$ cat src/rtl/apb_master.sv
// APB master bridge: one local command at a time becomes a SETUP/ACCESS transfer,
// with an optional wait-state timeout and a held response handshake.
module apb_master #(
  parameter int ADDR_W      = 8,
  parameter int DATA_W      = 32,
  parameter int TIMEOUT_CYC = 16
) (
  input  logic              pclk,
  input  logic              presetn,
  input  logic              cmd_valid,
  output logic              cmd_ready,
  input  logic              cmd_write,
  input  logic [ADDR_W-1:0] cmd_addr,
  input  logic [DATA_W-1:0] cmd_wdata,
  output logic              rsp_valid,
  input  logic              rsp_ready,
  output logic [DATA_W-1:0] rsp_rdata,
  output logic              rsp_err,
  output logic              rsp_timeout,
  output logic [ADDR_W-1:0] paddr,
  output logic              psel,
  output logic              penable,
  output logic              pwrite,
  output logic [DATA_W-1:0] pwdata,
  input  logic [DATA_W-1:0] prdata,
  input  logic              pready,
  input  logic              pslverr
);

  localparam int CNT_W = (TIMEOUT_CYC > 0) ? $clog2(TIMEOUT_CYC + 1) : 1;
  // Count value held during the last permitted wait cycle; a low pready here aborts.
  localparam logic [CNT_W-1:0] LAST_WAIT = (TIMEOUT_CYC > 0) ? CNT_W'(TIMEOUT_CYC - 1) : '0;

  typedef enum logic [1:0] {IDLE, SETUP, ACCESS, RESP} state_t;

  state_t            state, state_nxt;
  logic [CNT_W-1:0]  wait_cnt, wait_cnt_nxt;
  logic              psel_nxt, penable_nxt;
  logic              rsp_valid_nxt, rsp_err_nxt, rsp_timeout_nxt;
  logic [DATA_W-1:0] rsp_rdata_nxt;
  logic              load_cmd;
  logic              timeout_hit;

  assign cmd_ready   = (state == IDLE);
  assign timeout_hit = (TIMEOUT_CYC > 0) && !pready && (wait_cnt == LAST_WAIT);

  always_ff @(posedge pclk or negedge presetn) begin
    if (!presetn) begin
      state    <= IDLE;
      wait_cnt <= '0;
    end else begin
      state    <= state_nxt;
      wait_cnt <= wait_cnt_nxt;
    end
  end

  always_comb begin
    state_nxt       = state;
    wait_cnt_nxt    = wait_cnt;
    psel_nxt        = psel;
    penable_nxt     = penable;
    rsp_valid_nxt   = rsp_valid;
    rsp_err_nxt     = rsp_err;
    rsp_timeout_nxt = rsp_timeout;
    rsp_rdata_nxt   = rsp_rdata;
    load_cmd        = 1'b0;
    case (state)
      IDLE: begin
        if (cmd_valid) begin
          load_cmd    = 1'b1;
          state_nxt   = SETUP;
          psel_nxt    = 1'b1;
          penable_nxt = 1'b0;
        end
      end
      SETUP: begin
        state_nxt    = ACCESS;
        penable_nxt  = 1'b1;
        wait_cnt_nxt = '0;
      end
      ACCESS: begin
        // Completion wins over timeout when pready rises on the final allowed cycle.
        if (pready) begin
          state_nxt       = RESP;
          psel_nxt        = 1'b0;
          penable_nxt     = 1'b0;
          rsp_valid_nxt   = 1'b1;
          rsp_rdata_nxt   = pwrite ? '0 : prdata;
          rsp_err_nxt     = pslverr;
          rsp_timeout_nxt = 1'b0;
        end else if (timeout_hit) begin
          state_nxt       = RESP;
          psel_nxt        = 1'b0;
          penable_nxt     = 1'b0;
          rsp_valid_nxt   = 1'b1;
          rsp_rdata_nxt   = '0;
          rsp_err_nxt     = 1'b1;
          rsp_timeout_nxt = 1'b1;
        end else begin
          wait_cnt_nxt = wait_cnt + 1'b1;
        end
      end
      RESP: begin
        if (rsp_ready) begin
          state_nxt     = IDLE;
          rsp_valid_nxt = 1'b0;
        end
      end
      default: state_nxt = IDLE;
    endcase
  end

  // Registered APB and response outputs; address/direction/data load only on acceptance.
  always_ff @(posedge pclk or negedge presetn) begin
    if (!presetn) begin
      psel        <= 1'b0;
      penable     <= 1'b0;
      rsp_valid   <= 1'b0;
      rsp_err     <= 1'b0;
      rsp_timeout <= 1'b0;
      rsp_rdata   <= '0;
      paddr       <= '0;
      pwrite      <= 1'b0;
      pwdata      <= '0;
    end else begin
      psel        <= psel_nxt;
      penable     <= penable_nxt;
      rsp_valid   <= rsp_valid_nxt;
      rsp_err     <= rsp_err_nxt;
      rsp_timeout <= rsp_timeout_nxt;
      rsp_rdata   <= rsp_rdata_nxt;
      if (load_cmd) begin
        paddr  <= cmd_addr;
        pwrite <= cmd_write;
        pwdata <= cmd_wdata;
      end
    end
  end

endmodule

$ cat config.mk
export PLATFORM = ihp-sg13g2
export DESIGN_NAME = apb_master
export DESIGN_NICKNAME = d
export VERILOG_FILES = /design/src/rtl/apb_master.sv
export SDC_FILE = /design/constraint.sdc
export NUM_CORES = 1
export LEC_CHECK = 0
export BUFFER_PORTS_ARGS = -buffer_cell sg13g2_buf_2
export CAP_MARGIN = 40
export CORE_MARGIN = 35
export CORE_UTILIZATION = 35
export CTS_CLUSTER_DIAMETER = 30
export CTS_CLUSTER_SIZE = 5
export DETAILED_ROUTE_END_ITERATION = 7
export SYNTH_ARGS = -nofsm -noshare
export SYNTH_HDL_FRONTEND = slang
export SYNTH_SLANG_ARGS = --single-unit
$ cat constraint.sdc
create_clock -name pclk -period 0.8 [get_ports pclk]
set_input_delay 0 -clock pclk [delete_from_list [all_inputs] [get_ports pclk]]
set_output_delay 0 -clock pclk [all_outputs]
set_load 0.005 [all_outputs]
$ cat ihp-sg13g2_excerpts/config.mk
# From ihp-sg13g2/config.mk (excerpt)
# A value set with ?= is a default, which the design's own settings replace.
export DONT_USE_CELLS += \
sg13g2_lgcp_1 \
sg13g2_sighold \
sg13g2_slgcp_1 \
sg13g2_dfrbp_2
export CORE_MARGIN ?= 17.5
export PLACE_DENSITY ?= 0.65
export MIN_ROUTING_LAYER    ?= Metal2
export MAX_ROUTING_LAYER    ?= Metal5
$ cat ihp-sg13g2_excerpts/tech.lef
# From ihp-sg13g2/lef/sg13g2_tech.lef (excerpt)
LAYER Metal2
  TYPE ROUTING ;
  DIRECTION VERTICAL ;
  PITCH 0.48 ;
  WIDTH 0.20 ;
END Metal2
LAYER Metal3
  TYPE ROUTING ;
  DIRECTION HORIZONTAL ;
  PITCH 0.42 ;
  WIDTH 0.20 ;
END Metal3
LAYER Metal4
  TYPE ROUTING ;
  DIRECTION VERTICAL ;
  PITCH 0.48 ;
  WIDTH 0.20 ;
END Metal4
LAYER Metal5
  TYPE ROUTING ;
  DIRECTION HORIZONTAL ;
  PITCH 0.42 ;
  WIDTH 0.20 ;
END Metal5
# From ihp-sg13g2/lef/sg13g2_stdcell.lef (excerpt)
SITE CoreSite
  CLASS CORE ;
  SIZE 0.48 BY 3.78 ;
END CoreSite
$ cat ihp-sg13g2_excerpts/setRC.tcl
# From ihp-sg13g2/setRC.tcl (excerpt)
# Resistance in kohm and capacitance in pF, per um of wire. Final timing uses extracted values instead.
set_layer_rc -layer Metal2 -resistance 2.53519E-03 -capacitance 1.69121E-04
set_layer_rc -layer Metal3 -resistance 1.54329E-03 -capacitance 1.82832E-04
set_layer_rc -layer Metal4 -resistance 6.31424E-04 -capacitance 1.66454E-04
set_layer_rc -layer Metal5 -resistance 6.84051E-04 -capacitance 8.57431E-05
set_wire_rc -signal -resistance 2.07259E-03 -capacitance 1.73072E-04
set_wire_rc -clock -resistance 2.48603E-03 -capacitance 1.44812E-04
$ cat ihp-sg13g2_excerpts/cells.lib
/* An excerpt, not the whole library; the values are those that the flow read. It holds, for a
   selection of cell families, the type with the most instances after synthesis of the first run. It
   also covers part of the worst setup path after layout of the first run. Some of that path's arcs
   have their delay table, in full. Where several tables fit an arc's edges, the slowest sets its
   delay; tables that set no delay on this path are left out. Other cells, attributes and tables are
   omitted. */
/* ihp-sg13g2/lib/sg13g2_stdcell_typ_1p20V_25C.lib */
library (sg13g2_stdcell_typ_1p20V_25C) {
  delay_model : table_lookup;
  capacitive_load_unit (1,pf);
  leakage_power_unit : "1pW";
  time_unit : "1ns";
  voltage_unit : "1V";
  nom_temperature : 25;
  nom_voltage : 1.2;
  operating_conditions (sg13g2_stdcell_typ_1p20V_25C) {
    process : 1;
    temperature : 25;
    voltage : 1.2;
  }
  lu_table_template (TIMING_DELAY_7x7ds1) {
    variable_1 : input_net_transition;
    variable_2 : total_output_net_capacitance;
  }
  cell (sg13g2_dfrbpq_1) {
    area : 48.9888;
    cell_leakage_power : 510.516;
    pin (Q) {
      direction : "output";
      function : "IQ";
    }
    pin (CLK) {
      direction : "input";
      capacitance : 0.00276968;
    }
    pin (D) {
      direction : "input";
      capacitance : 0.00141962;
    }
    pin (RESET_B) {
      direction : "input";
      capacitance : 0.00508666;
    }
    ff (IQ,IQN) {
      clear : "RESET_B'";
      clocked_on : "CLK";
      next_state : "D";
    }
  }
  cell (sg13g2_dfrbpq_2) {
    area : 50.8032;
    pin (Q) {
      direction : "output";
      function : "IQ";
      timing () {
        related_pin : "CLK";
        timing_sense : non_unate;
        timing_type : rising_edge;
        cell_fall (TIMING_DELAY_7x7ds1) {
          index_1 ("0.0186, 0.0966, 0.174, 0.3294, 0.6408, 1.263, 2.5074");
          index_2 ("0.001, 0.0468, 0.078, 0.1296, 0.216, 0.36, 0.6");
          values ( \
            "0.166796, 0.229169, 0.264228, 0.321604, 0.417295, 0.576601, 0.841756", \
            "0.204373, 0.266674, 0.301771, 0.359087, 0.454836, 0.614001, 0.879566", \
            "0.229688, 0.291984, 0.327085, 0.384473, 0.480137, 0.639458, 0.904642", \
            "0.266348, 0.328652, 0.363775, 0.42114, 0.516847, 0.676008, 0.941281", \
            "0.317347, 0.379652, 0.414753, 0.472102, 0.567793, 0.727, 0.992259", \
            "0.386113, 0.448498, 0.483598, 0.540978, 0.636648, 0.795895, 1.06114", \
            "0.47277, 0.535037, 0.570129, 0.627507, 0.723248, 0.882508, 1.14765" \
          );
        }
      }
    }
    pin (CLK) {
      direction : "input";
      capacitance : 0.00277906;
    }
    pin (D) {
      direction : "input";
      capacitance : 0.00142328;
    }
    pin (RESET_B) {
      direction : "input";
      capacitance : 0.00513072;
    }
    ff (IQ,IQN) {
      clear : "RESET_B'";
      clocked_on : "CLK";
      next_state : "D";
    }
  }
  cell (sg13g2_mux2_1) {
    area : 18.144;
    cell_leakage_power : 246.339;
    pin (X) {
      direction : "output";
      function : "(!S*A0)+(S*A1)";
      timing () {
        related_pin : "S";
        timing_sense : negative_unate;
        timing_type : combinational;
        when : "(A0 * !A1)";
        cell_rise (TIMING_DELAY_7x7ds1) {
          index_1 ("0.0186, 0.0966, 0.174, 0.3294, 0.6408, 1.263, 2.5074");
          index_2 ("0.001, 0.0234, 0.039, 0.0648, 0.108, 0.18, 0.3");
          values ( \
            "0.115562, 0.184804, 0.228487, 0.300162, 0.420002, 0.619189, 0.950864", \
            "0.148863, 0.218209, 0.261906, 0.333675, 0.453421, 0.652689, 0.984593", \
            "0.169573, 0.238893, 0.282511, 0.354227, 0.473924, 0.673092, 1.00505", \
            "0.198968, 0.268352, 0.312032, 0.383808, 0.503451, 0.702602, 1.03451", \
            "0.239616, 0.309238, 0.352924, 0.424786, 0.544443, 0.743686, 1.07545", \
            "0.291374, 0.361519, 0.405289, 0.477068, 0.596893, 0.796155, 1.12786", \
            "0.354329, 0.426147, 0.46997, 0.541779, 0.661602, 0.861093, 1.19323" \
          );
        }
      }
    }
    pin (A0) {
      direction : "input";
      capacitance : 0.00278055;
    }
    pin (A1) {
      direction : "input";
      capacitance : 0.00288461;
    }
    pin (S) {
      direction : "input";
      capacitance : 0.00505031;
    }
  }
  cell (sg13g2_nand2_1) {
    area : 7.2576;
    cell_leakage_power : 81.2456;
    pin (Y) {
      direction : "output";
      function : "!(A*B)";
    }
    pin (A) {
      direction : "input";
      capacitance : 0.00288593;
    }
    pin (B) {
      direction : "input";
      capacitance : 0.00297812;
    }
  }
  cell (sg13g2_nand2_2) {
    area : 10.8864;
    pin (Y) {
      direction : "output";
      function : "!(A*B)";
      timing () {
        related_pin : "B";
        timing_sense : negative_unate;
        timing_type : combinational;
        cell_fall (TIMING_DELAY_7x7ds1) {
          index_1 ("0.0186, 0.0966, 0.174, 0.3294, 0.6408, 1.263, 2.5074");
          index_2 ("0.001, 0.0468, 0.078, 0.1296, 0.216, 0.36, 0.6");
          values ( \
            "0.0335398, 0.133185, 0.199677, 0.309473, 0.493418, 0.799786, 1.31017", \
            "0.0573555, 0.170153, 0.237361, 0.347459, 0.53152, 0.838136, 1.34871", \
            "0.0707263, 0.201703, 0.271956, 0.383336, 0.567648, 0.874229, 1.38559", \
            "0.0874377, 0.253501, 0.332187, 0.450887, 0.638709, 0.946017, 1.45676", \
            "0.109149, 0.33448, 0.431088, 0.567201, 0.771483, 1.08904, 1.60204", \
            "0.141235, 0.454795, 0.580609, 0.752435, 0.993675, 1.34648, 1.8855", \
            "0.190172, 0.620193, 0.797667, 1.02807, 1.33693, 1.76615, 2.37824" \
          );
        }
      }
    }
    pin (A) {
      direction : "input";
      capacitance : 0.00559162;
    }
    pin (B) {
      direction : "input";
      capacitance : 0.00571313;
    }
  }
  cell (sg13g2_o21ai_1) {
    area : 9.072;
    cell_leakage_power : 126.64;
    pin (Y) {
      direction : "output";
      function : "!((A1+A2)*B1)";
    }
    pin (A1) {
      direction : "input";
      capacitance : 0.00337155;
    }
    pin (A2) {
      direction : "input";
      capacitance : 0.0033406;
    }
    pin (B1) {
      direction : "input";
      capacitance : 0.00320963;
    }
  }
}
**Word level (Yosys, flattened, before mapping)**

Cells that the tools add are included.
W data, S select, Z words.

- Register bits after elaboration: 85
- Word-level logic and storage cells: 60

- Add/sub/neg operators: 1
- Eq/ne operators: 9
- Multiplexer cells: 25
- Reduce and logical (&&, ||, !) cells: 14

Operator list:

| kind | count |
|---|---|
| $mux W32 | 3 |
| $reduce_and A3 Y1 | 5 |
| $mux W1 | 11 |
| $mux W5 | 2 |
| $pmux W5 S2 | 1 |
| $mux W2 | 4 |
| $ne A2 B2 Y1 const B | 4 |
| $pmux W2 S4 | 1 |
| $reduce_bool A2 Y1 | 4 |
| $add A5 B1 Y5 const B | 1 |
| $eq A5 B4 Y1 const B | 1 |
| $eq A2 B2 Y1 const B | 2 |
| $pmux W1 S2 | 2 |
| $ne A3 B3 Y1 const B | 1 |
| $pmux W1 S3 | 1 |
| $reduce_bool A3 Y1 | 1 |
| $eq A2 B1 Y1 const B | 1 |
| $logic_not A2 Y1 | 1 |
| $reduce_and A2 Y1 | 1 |
| $logic_and A1 B1 Y1 | 1 |
| $logic_not A1 Y1 | 1 |

**Depth between registers and ports, before layout**

Gate-level depths: netlist of the first run.

- Depth in word-level cells: 5
- Gate-level depth with buffers: 7
- Gate-level depth less buffers: 3

**Least setup slack after synthesis of the first run**

No wires, ideal clock.

- Path kind: register -> register
- Start: register state[1]
- End: register rsp_rdata[10]
- Library setup time: 0.121 ns
- Arrival time: 0.762 ns
- Data required time: 0.679 ns
- Slack: -0.084 ns
- Cell stages (with the launch flop): 7
- Cells stage by stage: dfrbpq_1 > nor2b_2 > buf_8 > and3_1 > buf_8 > buf_16 > o21ai_1

- Cells in the longest elaborated chain, start to end: 2

RTL lines:

| item | line | RTL |
|---|---|---|
| from (decl) | 36 | `state_t state, state_nxt;` |
| from (signal assigned) | 52 | `state <= state_nxt;` |
| $eq A2 B2 Y1 | 67 | `case (state)` |
| $reduce_and A2 Y1 (no source line) | - |  |
| to (signal assigned) | 131 | `rsp_rdata <= rsp_rdata_nxt;` |
| to (decl) | 17 | `output logic [DATA_W-1:0] rsp_rdata,` |

No other way between the ends.
A chain may end at the register's enable or synchronous reset.

**Final worst setup path of the first run**

- Start: register state[1]
- End: register pwdata[13]

- Cells in the longest elaborated chain, start to end: 2

RTL lines:

| item | line | RTL |
|---|---|---|
| $logic_not A2 Y1 | 67 |  |
| $mux W1 | 67 |  |
| to (signal assigned) | 135 | `pwdata <= cmd_wdata;` |
| to (decl) | 24 | `output logic [DATA_W-1:0] pwdata,` |

No other way between the ends.

**Use of the excerpt's cells after synthesis of the first run**

Instances and area:

| library cell | count | area (µm²) |
|---|---|---|
| dfrbpq_1 | 85 | 4,164.0 |
| mux2_1 | 42 | 762.0 |
| nand2_1 | 38 | 275.8 |
| o21ai_1 | 34 | 308.4 |
| types not in the excerpt (23) | 106 | 1,277.3 |
| total | 305 | 6,787.6 |

**Slew, load and delay along the final worst setup path of the first run**

Loads are pin plus wire capacitance. Wire resistance can move a delay away from a plain table lookup.

- Path kind: register -> register
- Launch clock arrival: 0.2948 ns

Arcs:

| library cell | pins | transitions | wire delay to the input (ns) | input slew (ns) | fanout | load (pF) | cell delay (ns) | arrival at the output (ns) |
|---|---|---|---|---|---|---|---|---|
| dfrbpq_2 | CLK -> Q | rise -> fall | 0.0000 | 0.0280 | 3 | 0.0172 | 0.1932 | 0.4880 |
| buf_2 | A -> X | fall -> fall | 0.0004 | 0.0392 | 1 | 0.0095 | 0.0820 | 0.5704 |
| nor2_2 | A -> Y | fall -> rise | 0.0001 | 0.0277 | 2 | 0.0118 | 0.0746 | 0.6451 |
| nand2_2 | B -> Y | rise -> fall | 0.0001 | 0.0702 | 2 | 0.0204 | 0.0949 | 0.7401 |
| buf_8 | A -> X | fall -> fall | 0.0008 | 0.0741 | 7 | 0.0825 | 0.1180 | 0.8589 |
| buf_4 | A -> X | fall -> fall | 0.0005 | 0.0464 | 5 | 0.0310 | 0.0966 | 0.9560 |
| mux2_1 | S -> X | fall -> rise | 0.0002 | 0.0377 | 1 | 0.0063 | 0.1400 | 1.0962 |

- Arrival time: 1.0963 ns
- Data required time: 0.9699 ns
- Slack: -0.1264 ns

==> results of run 1 <==
## how the worst max path moves through the flow
stage / cells after the start / slack, ps / from / to
after floorplan: 7 / -60 / state[0] / rsp_rdata[10]
after global routing: 6 / -180 / state[1] / pwdata[9]
after global placement: 5 / -70 / state[1] / wait_cnt[0]
final: 6 / -130 / state[1] / pwdata[13]
after detailed placement: 6 / -120 / state[1] / paddr[3]
after CTS: 6 / -80 / state[1] / pwdata[20]
## kinds of logic after synthesis
group,Yosys count,share of synthesized area
buffers and inverters,34,0.0719
AO/OA/AOI/OAI,54,0.0791
multiplexers,42,0.112
flip-flops,85,0.613
AND/OR/NAND/NOR,90,0.123
## power breakdown
group | internal, W | switching [W]
Clock | 0.00309 | 0.00139
Combinational | 0.00339 | 0.00243
Sequential | 0.00855 | 0.000696
## worst max-delay path, stage by stage (launching register included)
cell	delay, ps
dfrbpq_2	190
buf_2	80
nor2_2	70
nand2_2	90
buf_8	120
buf_4	100
mux2_1	140
## layout make-up
type	instances	share of cell area
multi-input cells	186	0.194
clock buffers	21	0.0698
clock inverters	11	0.00537
flip-flops and latches	85	0.374
repair buffers	319	0.353
inverters	8	0.00423
## repair_timing
item                                   4_1_cts  5_1_grt
setup endpoints to repair                   81       85
resized for setup                           30       10
endpoints found under the hold margin       80        0
pin swaps                                   14       10
hold buffers                                78        0
setup buffers                                7        4
## layer usage
metal   track usage  share of wire  up-vias
Metal1            -              -     1811
Metal4     0.000975          0.024        0
Metal3       0.0945           0.42       78
Metal2        0.154           0.55     1643
Metal5            0              0        -
## registers in the layout, summed over array words and instances (netlist names)
name         count
paddr            8
state            2
rsp_err          1
pwrite           1
penable          1
psel             1
pwdata          32
rsp_rdata       32
rsp_valid        1
wait_cnt         5
rsp_timeout      1
## stage by stage
step           instances  utilization  setup WS [ps]  area (um2)  total power [W]
6_report             630        0.589           -126       11200           0.0195
5_1_grt              630        0.589           -178       11200           0.0205
4_1_cts              628        0.585          -85.0       11100           0.0195
3_5_place_dp         511        0.459           -125        8690           0.0144
3_3_place_gp         509        0.458          -70.6        8670           0.0143
2_1_floorplan        305            -          -55.5        6890           0.0115
## cells in the final DEF, fill, tap and decap left out, types with 7 or more instances in the layout
master         synthesis  routed
a221oi_1               7       7
mux2_1                42      42
buf_2                  7     173
buf_4                  2      12
buf_16                 3      20
dlygate4sd3_1          0      78
nand4_1               32      32
nand2_1               38      36
buf_8                  7      23
buf_1                  7      34
inv_1                  8      17
o21ai_1               34      34
a21oi_1               10       8
dfrbpq_1              85      81
## cells in the mapped netlist
master    count
and3_1        2
nor2_1        2
nor2b_1       3
a221oi_1      7
nor2_2        1
nand3_1       2
nor2b_2       2
nand2b_1      1
buf_2         7
buf_16        3
a21o_1        2
a22oi_1       1
nand4_1      32
mux2_1       42
or2_1         1
o21ai_1      34
and4_1        2
nand2_1      38
a21oi_1      10
buf_8         7
and3_2        1
inv_1         8
buf_4         2
nand3b_1      1
dfrbpq_1     85
and2_1        2
buf_1         7
==> impl_metrics.py, run 1 <==
metrics = {
    "place": {
        "hpwlAfterDp_um": 15600,
        "gp_congestion": 0.564,
        "numPortBuffers": 157,
    },
    "yosys": {
        "synth-seq-cells": 85,
        "yosysSeqAreaShare": 0.613,
        "yosysTopAreaCell": "dfrbpq_1",
        "synthCells": 305,
        "ys_types": 27,
        "yosysTopAreaCellShare": 0.613,
        "syn_nets": 384,
        "syn_avg_cell_area_um2": 22.3,
        "yosys_warnings": 1,
        "synthTopCellsByArea": "dfrbpq_1 (61%), mux2_1 (11%), nand4_1 (5.1%), o21ai_1 (4.5%), nand2_1 (4.1%)",
        "synth_area_um2": 6790,
    },
    "cts": {
        "cts_buffers": 17,
        "cts_tree": "built",
        "htreeDepth": 4,
        "clockRootBuffer": "buf_8",
        "cts_sinks": 85,
        "clkTransAtPathRegs_ps": 30,
        "cts_buffer_depth": 2,
        "insertion_delay_ps": 300,
    },
    "timing": {
        "slew_violations": 0,
        "grt_setup_unrepaired": "yes",
        "fin_crit_ps": 926,
        "post-route-period-util": 1.16,
        "hold_slack_ps": 25.0,
        "maxSlewHeadroom": 0.909,
        "tns_ps": -7410,
        "fin_ws_ps": -126,
        "fmax_mhz": 1080,
        "fin_worst_skew_ps": 7.30,
        "setup_violations": 82,
        "worst_slew_pin_slew_ps": 229,
        "finalHoldViolations": 0,
        "drv_fanout": 1,
    },
    "detailed_routing": {
        "via_count": 3532,
        "viasPerCell": 5.61,
        "dr.first_iter.drc_count": 202,
        "drt-total-wl_um": 20300,
        "wl_metal4_um": 489,
        "routedLengthmetal2_um": 11200,
        "wl_per_cell_um": 32.2,
        "wl_metal3_um": 8550,
        "antenna_left": 0,
        "drc": 0,
        "firstDrtPassIters": 4,
    },
    "layout": {
        "nFillCells": 914,
        "antenna_cells": 0,
        "final_layout_size_suffix_gt1_frac": 0.387,
        "multiInputGateArea_um2": 2160,
        "area_delta_synth_final_pct": 64.3,
        "regArea_um2": 4170,
        "nNetsFinal": 696,
    },
    "floorplan": {
        "rows": 36,
        "initial_utilization": 0.358,
        "io_pins": 158,
        "die_w_um": 209,
        "fp.dieH_um": 209,
        "dieArea_um2": 43800,
        "coreArea_um2": 18900,
        "tapcell.inserted": 0,
    },
    "worst_hold_path": {
        "hold_start": "pready",
        "hold-path-endpoint": "wait_cnt[2]",
        "min_path_type": "input pin to register",
        "hold_depth": 4,
    },
    "global_routing": {
        "grtUsageTotal": 0.0609,
        "grt_max_degree": 17,
        "grt_pass1_wl_um": 29400,
        "grt_pass1_vias": 3740,
        "gr-total-overflow": 0,
        "grt_antenna_before_repair": 0,
    },
    "power": {
        "leakage_nw": 609,
        "cellPowerDensity_nw_per_um2": 1750,
        "ir_worst_vdd_mv": 14.8,
    },
    "critical_path": {
        "r2r-end": "pwdata[13]",
        "reg2reg_depth": 6,
        "path_class": "register to register",
        "critPathLaunchType": "register",
        "r2r-start": "state[1]",
        "end_kind": "register",
        "r2r_setup_slack_ps": -130,
        "cp.required_ps": 970,
        "arrival_ps": 1100,
        "crit_path_max_fanout": 7,
    },
    "flow_run": {
        "maxCapViolCount": 0,
    },
    "run_status": {
        "violations": "fanout limit, setup timing",
        "outcome": "finished, violations left",
    },
}
Power figures use the tool's default switching activity.
==> run 2: changes to the inputs <==
--- a/config.mk
+++ b/config.mk
@@ -7,6 +7,7 @@
 export LEC_CHECK = 0
 export BUFFER_PORTS_ARGS = -buffer_cell sg13g2_buf_2
 export CAP_MARGIN = 40
+export CORE_ASPECT_RATIO = 1.2
 export CORE_MARGIN = 35
 export CORE_UTILIZATION = 35
 export CTS_CLUSTER_DIAMETER = 30
==> run 2 against run 1 <==
Against the previous run: the run still ends with fanout limit, setup timing unresolved; worst setup slack better by 31 ps; via count is 2.3% higher; flip-flop and latch count unchanged; worst hold slack improved by 2.5 ps; clock skew increased by 4.0 ps; core utilization up 1.5 points; clock power barely moved; die area is 0.18% higher; critical path type unchanged; highest routed layer is now Metal5.
==> impl_metrics.py, run 2 (synthesized netlist as in run 1, its figures left out) <==
metrics = {
    "run_status": {
        "outcome": "finished, violations left",
        "violations": "fanout limit, setup timing",
    },
    "detailed_routing": {
        "wl_metal4_um": 462,
        "drt-total-wl_um": 21100,
        "wl_metal3_um": 9730,
        "firstDrtPassIters": 4,
        "via_count": 3612,
        "dr.first_iter.drc_count": 141,
        "drc": 0,
        "routedLengthmetal2_um": 10900,
        "antenna_left": 0,
        "wl_per_cell_um": 33.4,
        "viasPerCell": 5.71,
    },
    "layout": {
        "final_layout_size_suffix_gt1_frac": 0.376,
        "nFillCells": 843,
        "antenna_cells": 0,
        "area_delta_synth_final_pct": 66.2,
        "reg.largest.list": "pwdata: 32 flops, rsp_rdata: 32 flops, paddr: 8 flops",
        "nNetsFinal": 699,
        "fin_util": 0.604,
        "final_common_cell": "buf_2",
        "layout_common_cells": "buf_2 (172), dfrbpq_1 (82), dlygate4sd3_1 (76), mux2_1 (42), buf_1 (42)",
        "layout.cells.non_filler": 633,
    },
    "floorplan": {
        "initial_utilization": 0.363,
        "rows": 39,
        "fp.dieH_um": 223,
        "tapcell.inserted": 0,
        "dieArea_um2": 43900,
        "io_pins": 158,
        "die_w_um": 197,
        "coreArea_um2": 18700,
    },
    "timing": {
        "finalHoldViolations": 0,
        "maxSlewHeadroom": 0.907,
        "slew_violations": 0,
        "setup_violations": 80,
        "drv_fanout": 1,
        "fin_ws_ps": -95.0,
        "worst_slew_pin_slew_ps": 234,
        "fmax_mhz": 1120,
        "grt_setup_unrepaired": "yes",
        "fin_crit_ps": 895,
        "post-route-period-util": 1.12,
        "fin_worst_skew_ps": 11.3,
    },
    "global_routing": {
        "grt_max_degree": 17,
        "gr-total-overflow": 0,
        "grt_pass1_vias": 3784,
        "grt_antenna_before_repair": 0,
        "grtUsageTotal": 0.0628,
        "grt_pass1_wl_um": 29900,
    },
    "power": {
        "cellPowerDensity_nw_per_um2": 1730,
        "ir_worst_vdd_mv": 16.6,
        "leakage_nw": 598,
        "p_total_w": 0.0196,
    },
    "critical_path": {
        "arrival_ps": 1070,
        "critPathLaunchType": "register",
        "path_class": "register to register",
        "end_kind": "register",
        "cp.required_ps": 970,
        "crit_path_max_fanout": 6,
    },
    "place": {
        "gp_congestion": 0.574,
        "numPortBuffers": 157,
        "hpwlAfterDp_um": 15300,
        "dp.cells": 513,
    },
    "cts": {
        "htreeDepth": 4,
        "cts_tree": "built",
        "cts_buffer_depth": 2,
        "cts_sinks": 85,
        "cts_buffers": 17,
        "clkTransAtPathRegs_ps": 30,
        "clockRootBuffer": "buf_8",
        "insertion_delay_ps": 300,
    },
    "flow_run": {
        "maxCapViolCount": 0,
    },
    "worst_hold_path": {
        "min_path_type": "input pin to register",
    },
}
## run 2: cell types whose count changed in the layout (fill, tap and decap cells not counted), sizes merged
cell / delta
dlygate4sd3: -2
buf: +5
## run 2: final cells by class
cell class              instances  area [um2]  share of cell area
clock buffers                  21         778              0.0690
multi-input cells             186        2150               0.191
clock inverters                11        59.9             0.00531
inverters                       8        45.4             0.00402
repair buffers                322        4070               0.361
flip-flops and latches         85        4170               0.370
## run 2: per-stage QoR
| step | setup WS (ps) | setup TNS (ps) | hold slack (ps) | area, um2 |
|---|---|---|---|---|
| after floorplan | -55.5 | -2220 | 97.0 | 6890 |
| after global placement | -97.0 | -5260 | 174 | 8750 |
| after detailed placement | -109 | -5830 | 182 | 8750 |
| after CTS | -84.5 | -4540 | 10.7 | 11200 |
| after global routing | -155 | -9600 | 24.8 | 11300 |
| final | -95.0 | -5200 | 27.5 | 11300 |
## run 2: power by group
group	switching, W	internal [W]
registers	0.000701	0.00855
logic	0.00244	0.00338
clock network	0.00139	0.00309
total	0.00454	0.0150
## run 2: repair_timing
| item | in CTS | in global routing |
|---|---|---|
| setup buffers | 6 | 8 |
| hold buffers | 76 | 0 |
| endpoints found under the setup margin | 83 | 85 |
| endpoints found under the hold margin | 77 | 0 |
| resized for setup | 34 | 9 |
| pin swaps | 6 | 11 |
| gates cloned | 0 | 0 |
## run 2: worst max-delay path, cell delays in order, from the launching register on
cell and delay (ps):
dfrbpq_2 180, buf_2 80, nor2_2 60, nand2_2 90, buf_8 120, buf_2 100
mux2_1 140
## run 2: path summary, 6_finish.rpt
kind / slack [ps] / to / start / cells past startpoint
max: -100 / pwdata[27] / state[1] / 6
min: 30 / wait_cnt[2] / pready / 4
max reg2reg: -100 / pwdata[27] / state[1] / 6
min reg2reg: 300 / rsp_rdata[4] / rsp_rdata[4] / 2
max in group asynchronous: 470 / pwdata[9] / presetn / 3
min in group asynchronous: 60 / state[1] / presetn / 2
## run 2: routing by layer
metal / vias up / part of all wire / track usage
Metal5: - / 0.00028 / 0
Metal4: 2 / 0.022 / 0.000400
Metal3: 78 / 0.46 / 0.106
Metal2: 1711 / 0.52 / 0.150
Metal1: 1821 / - / -
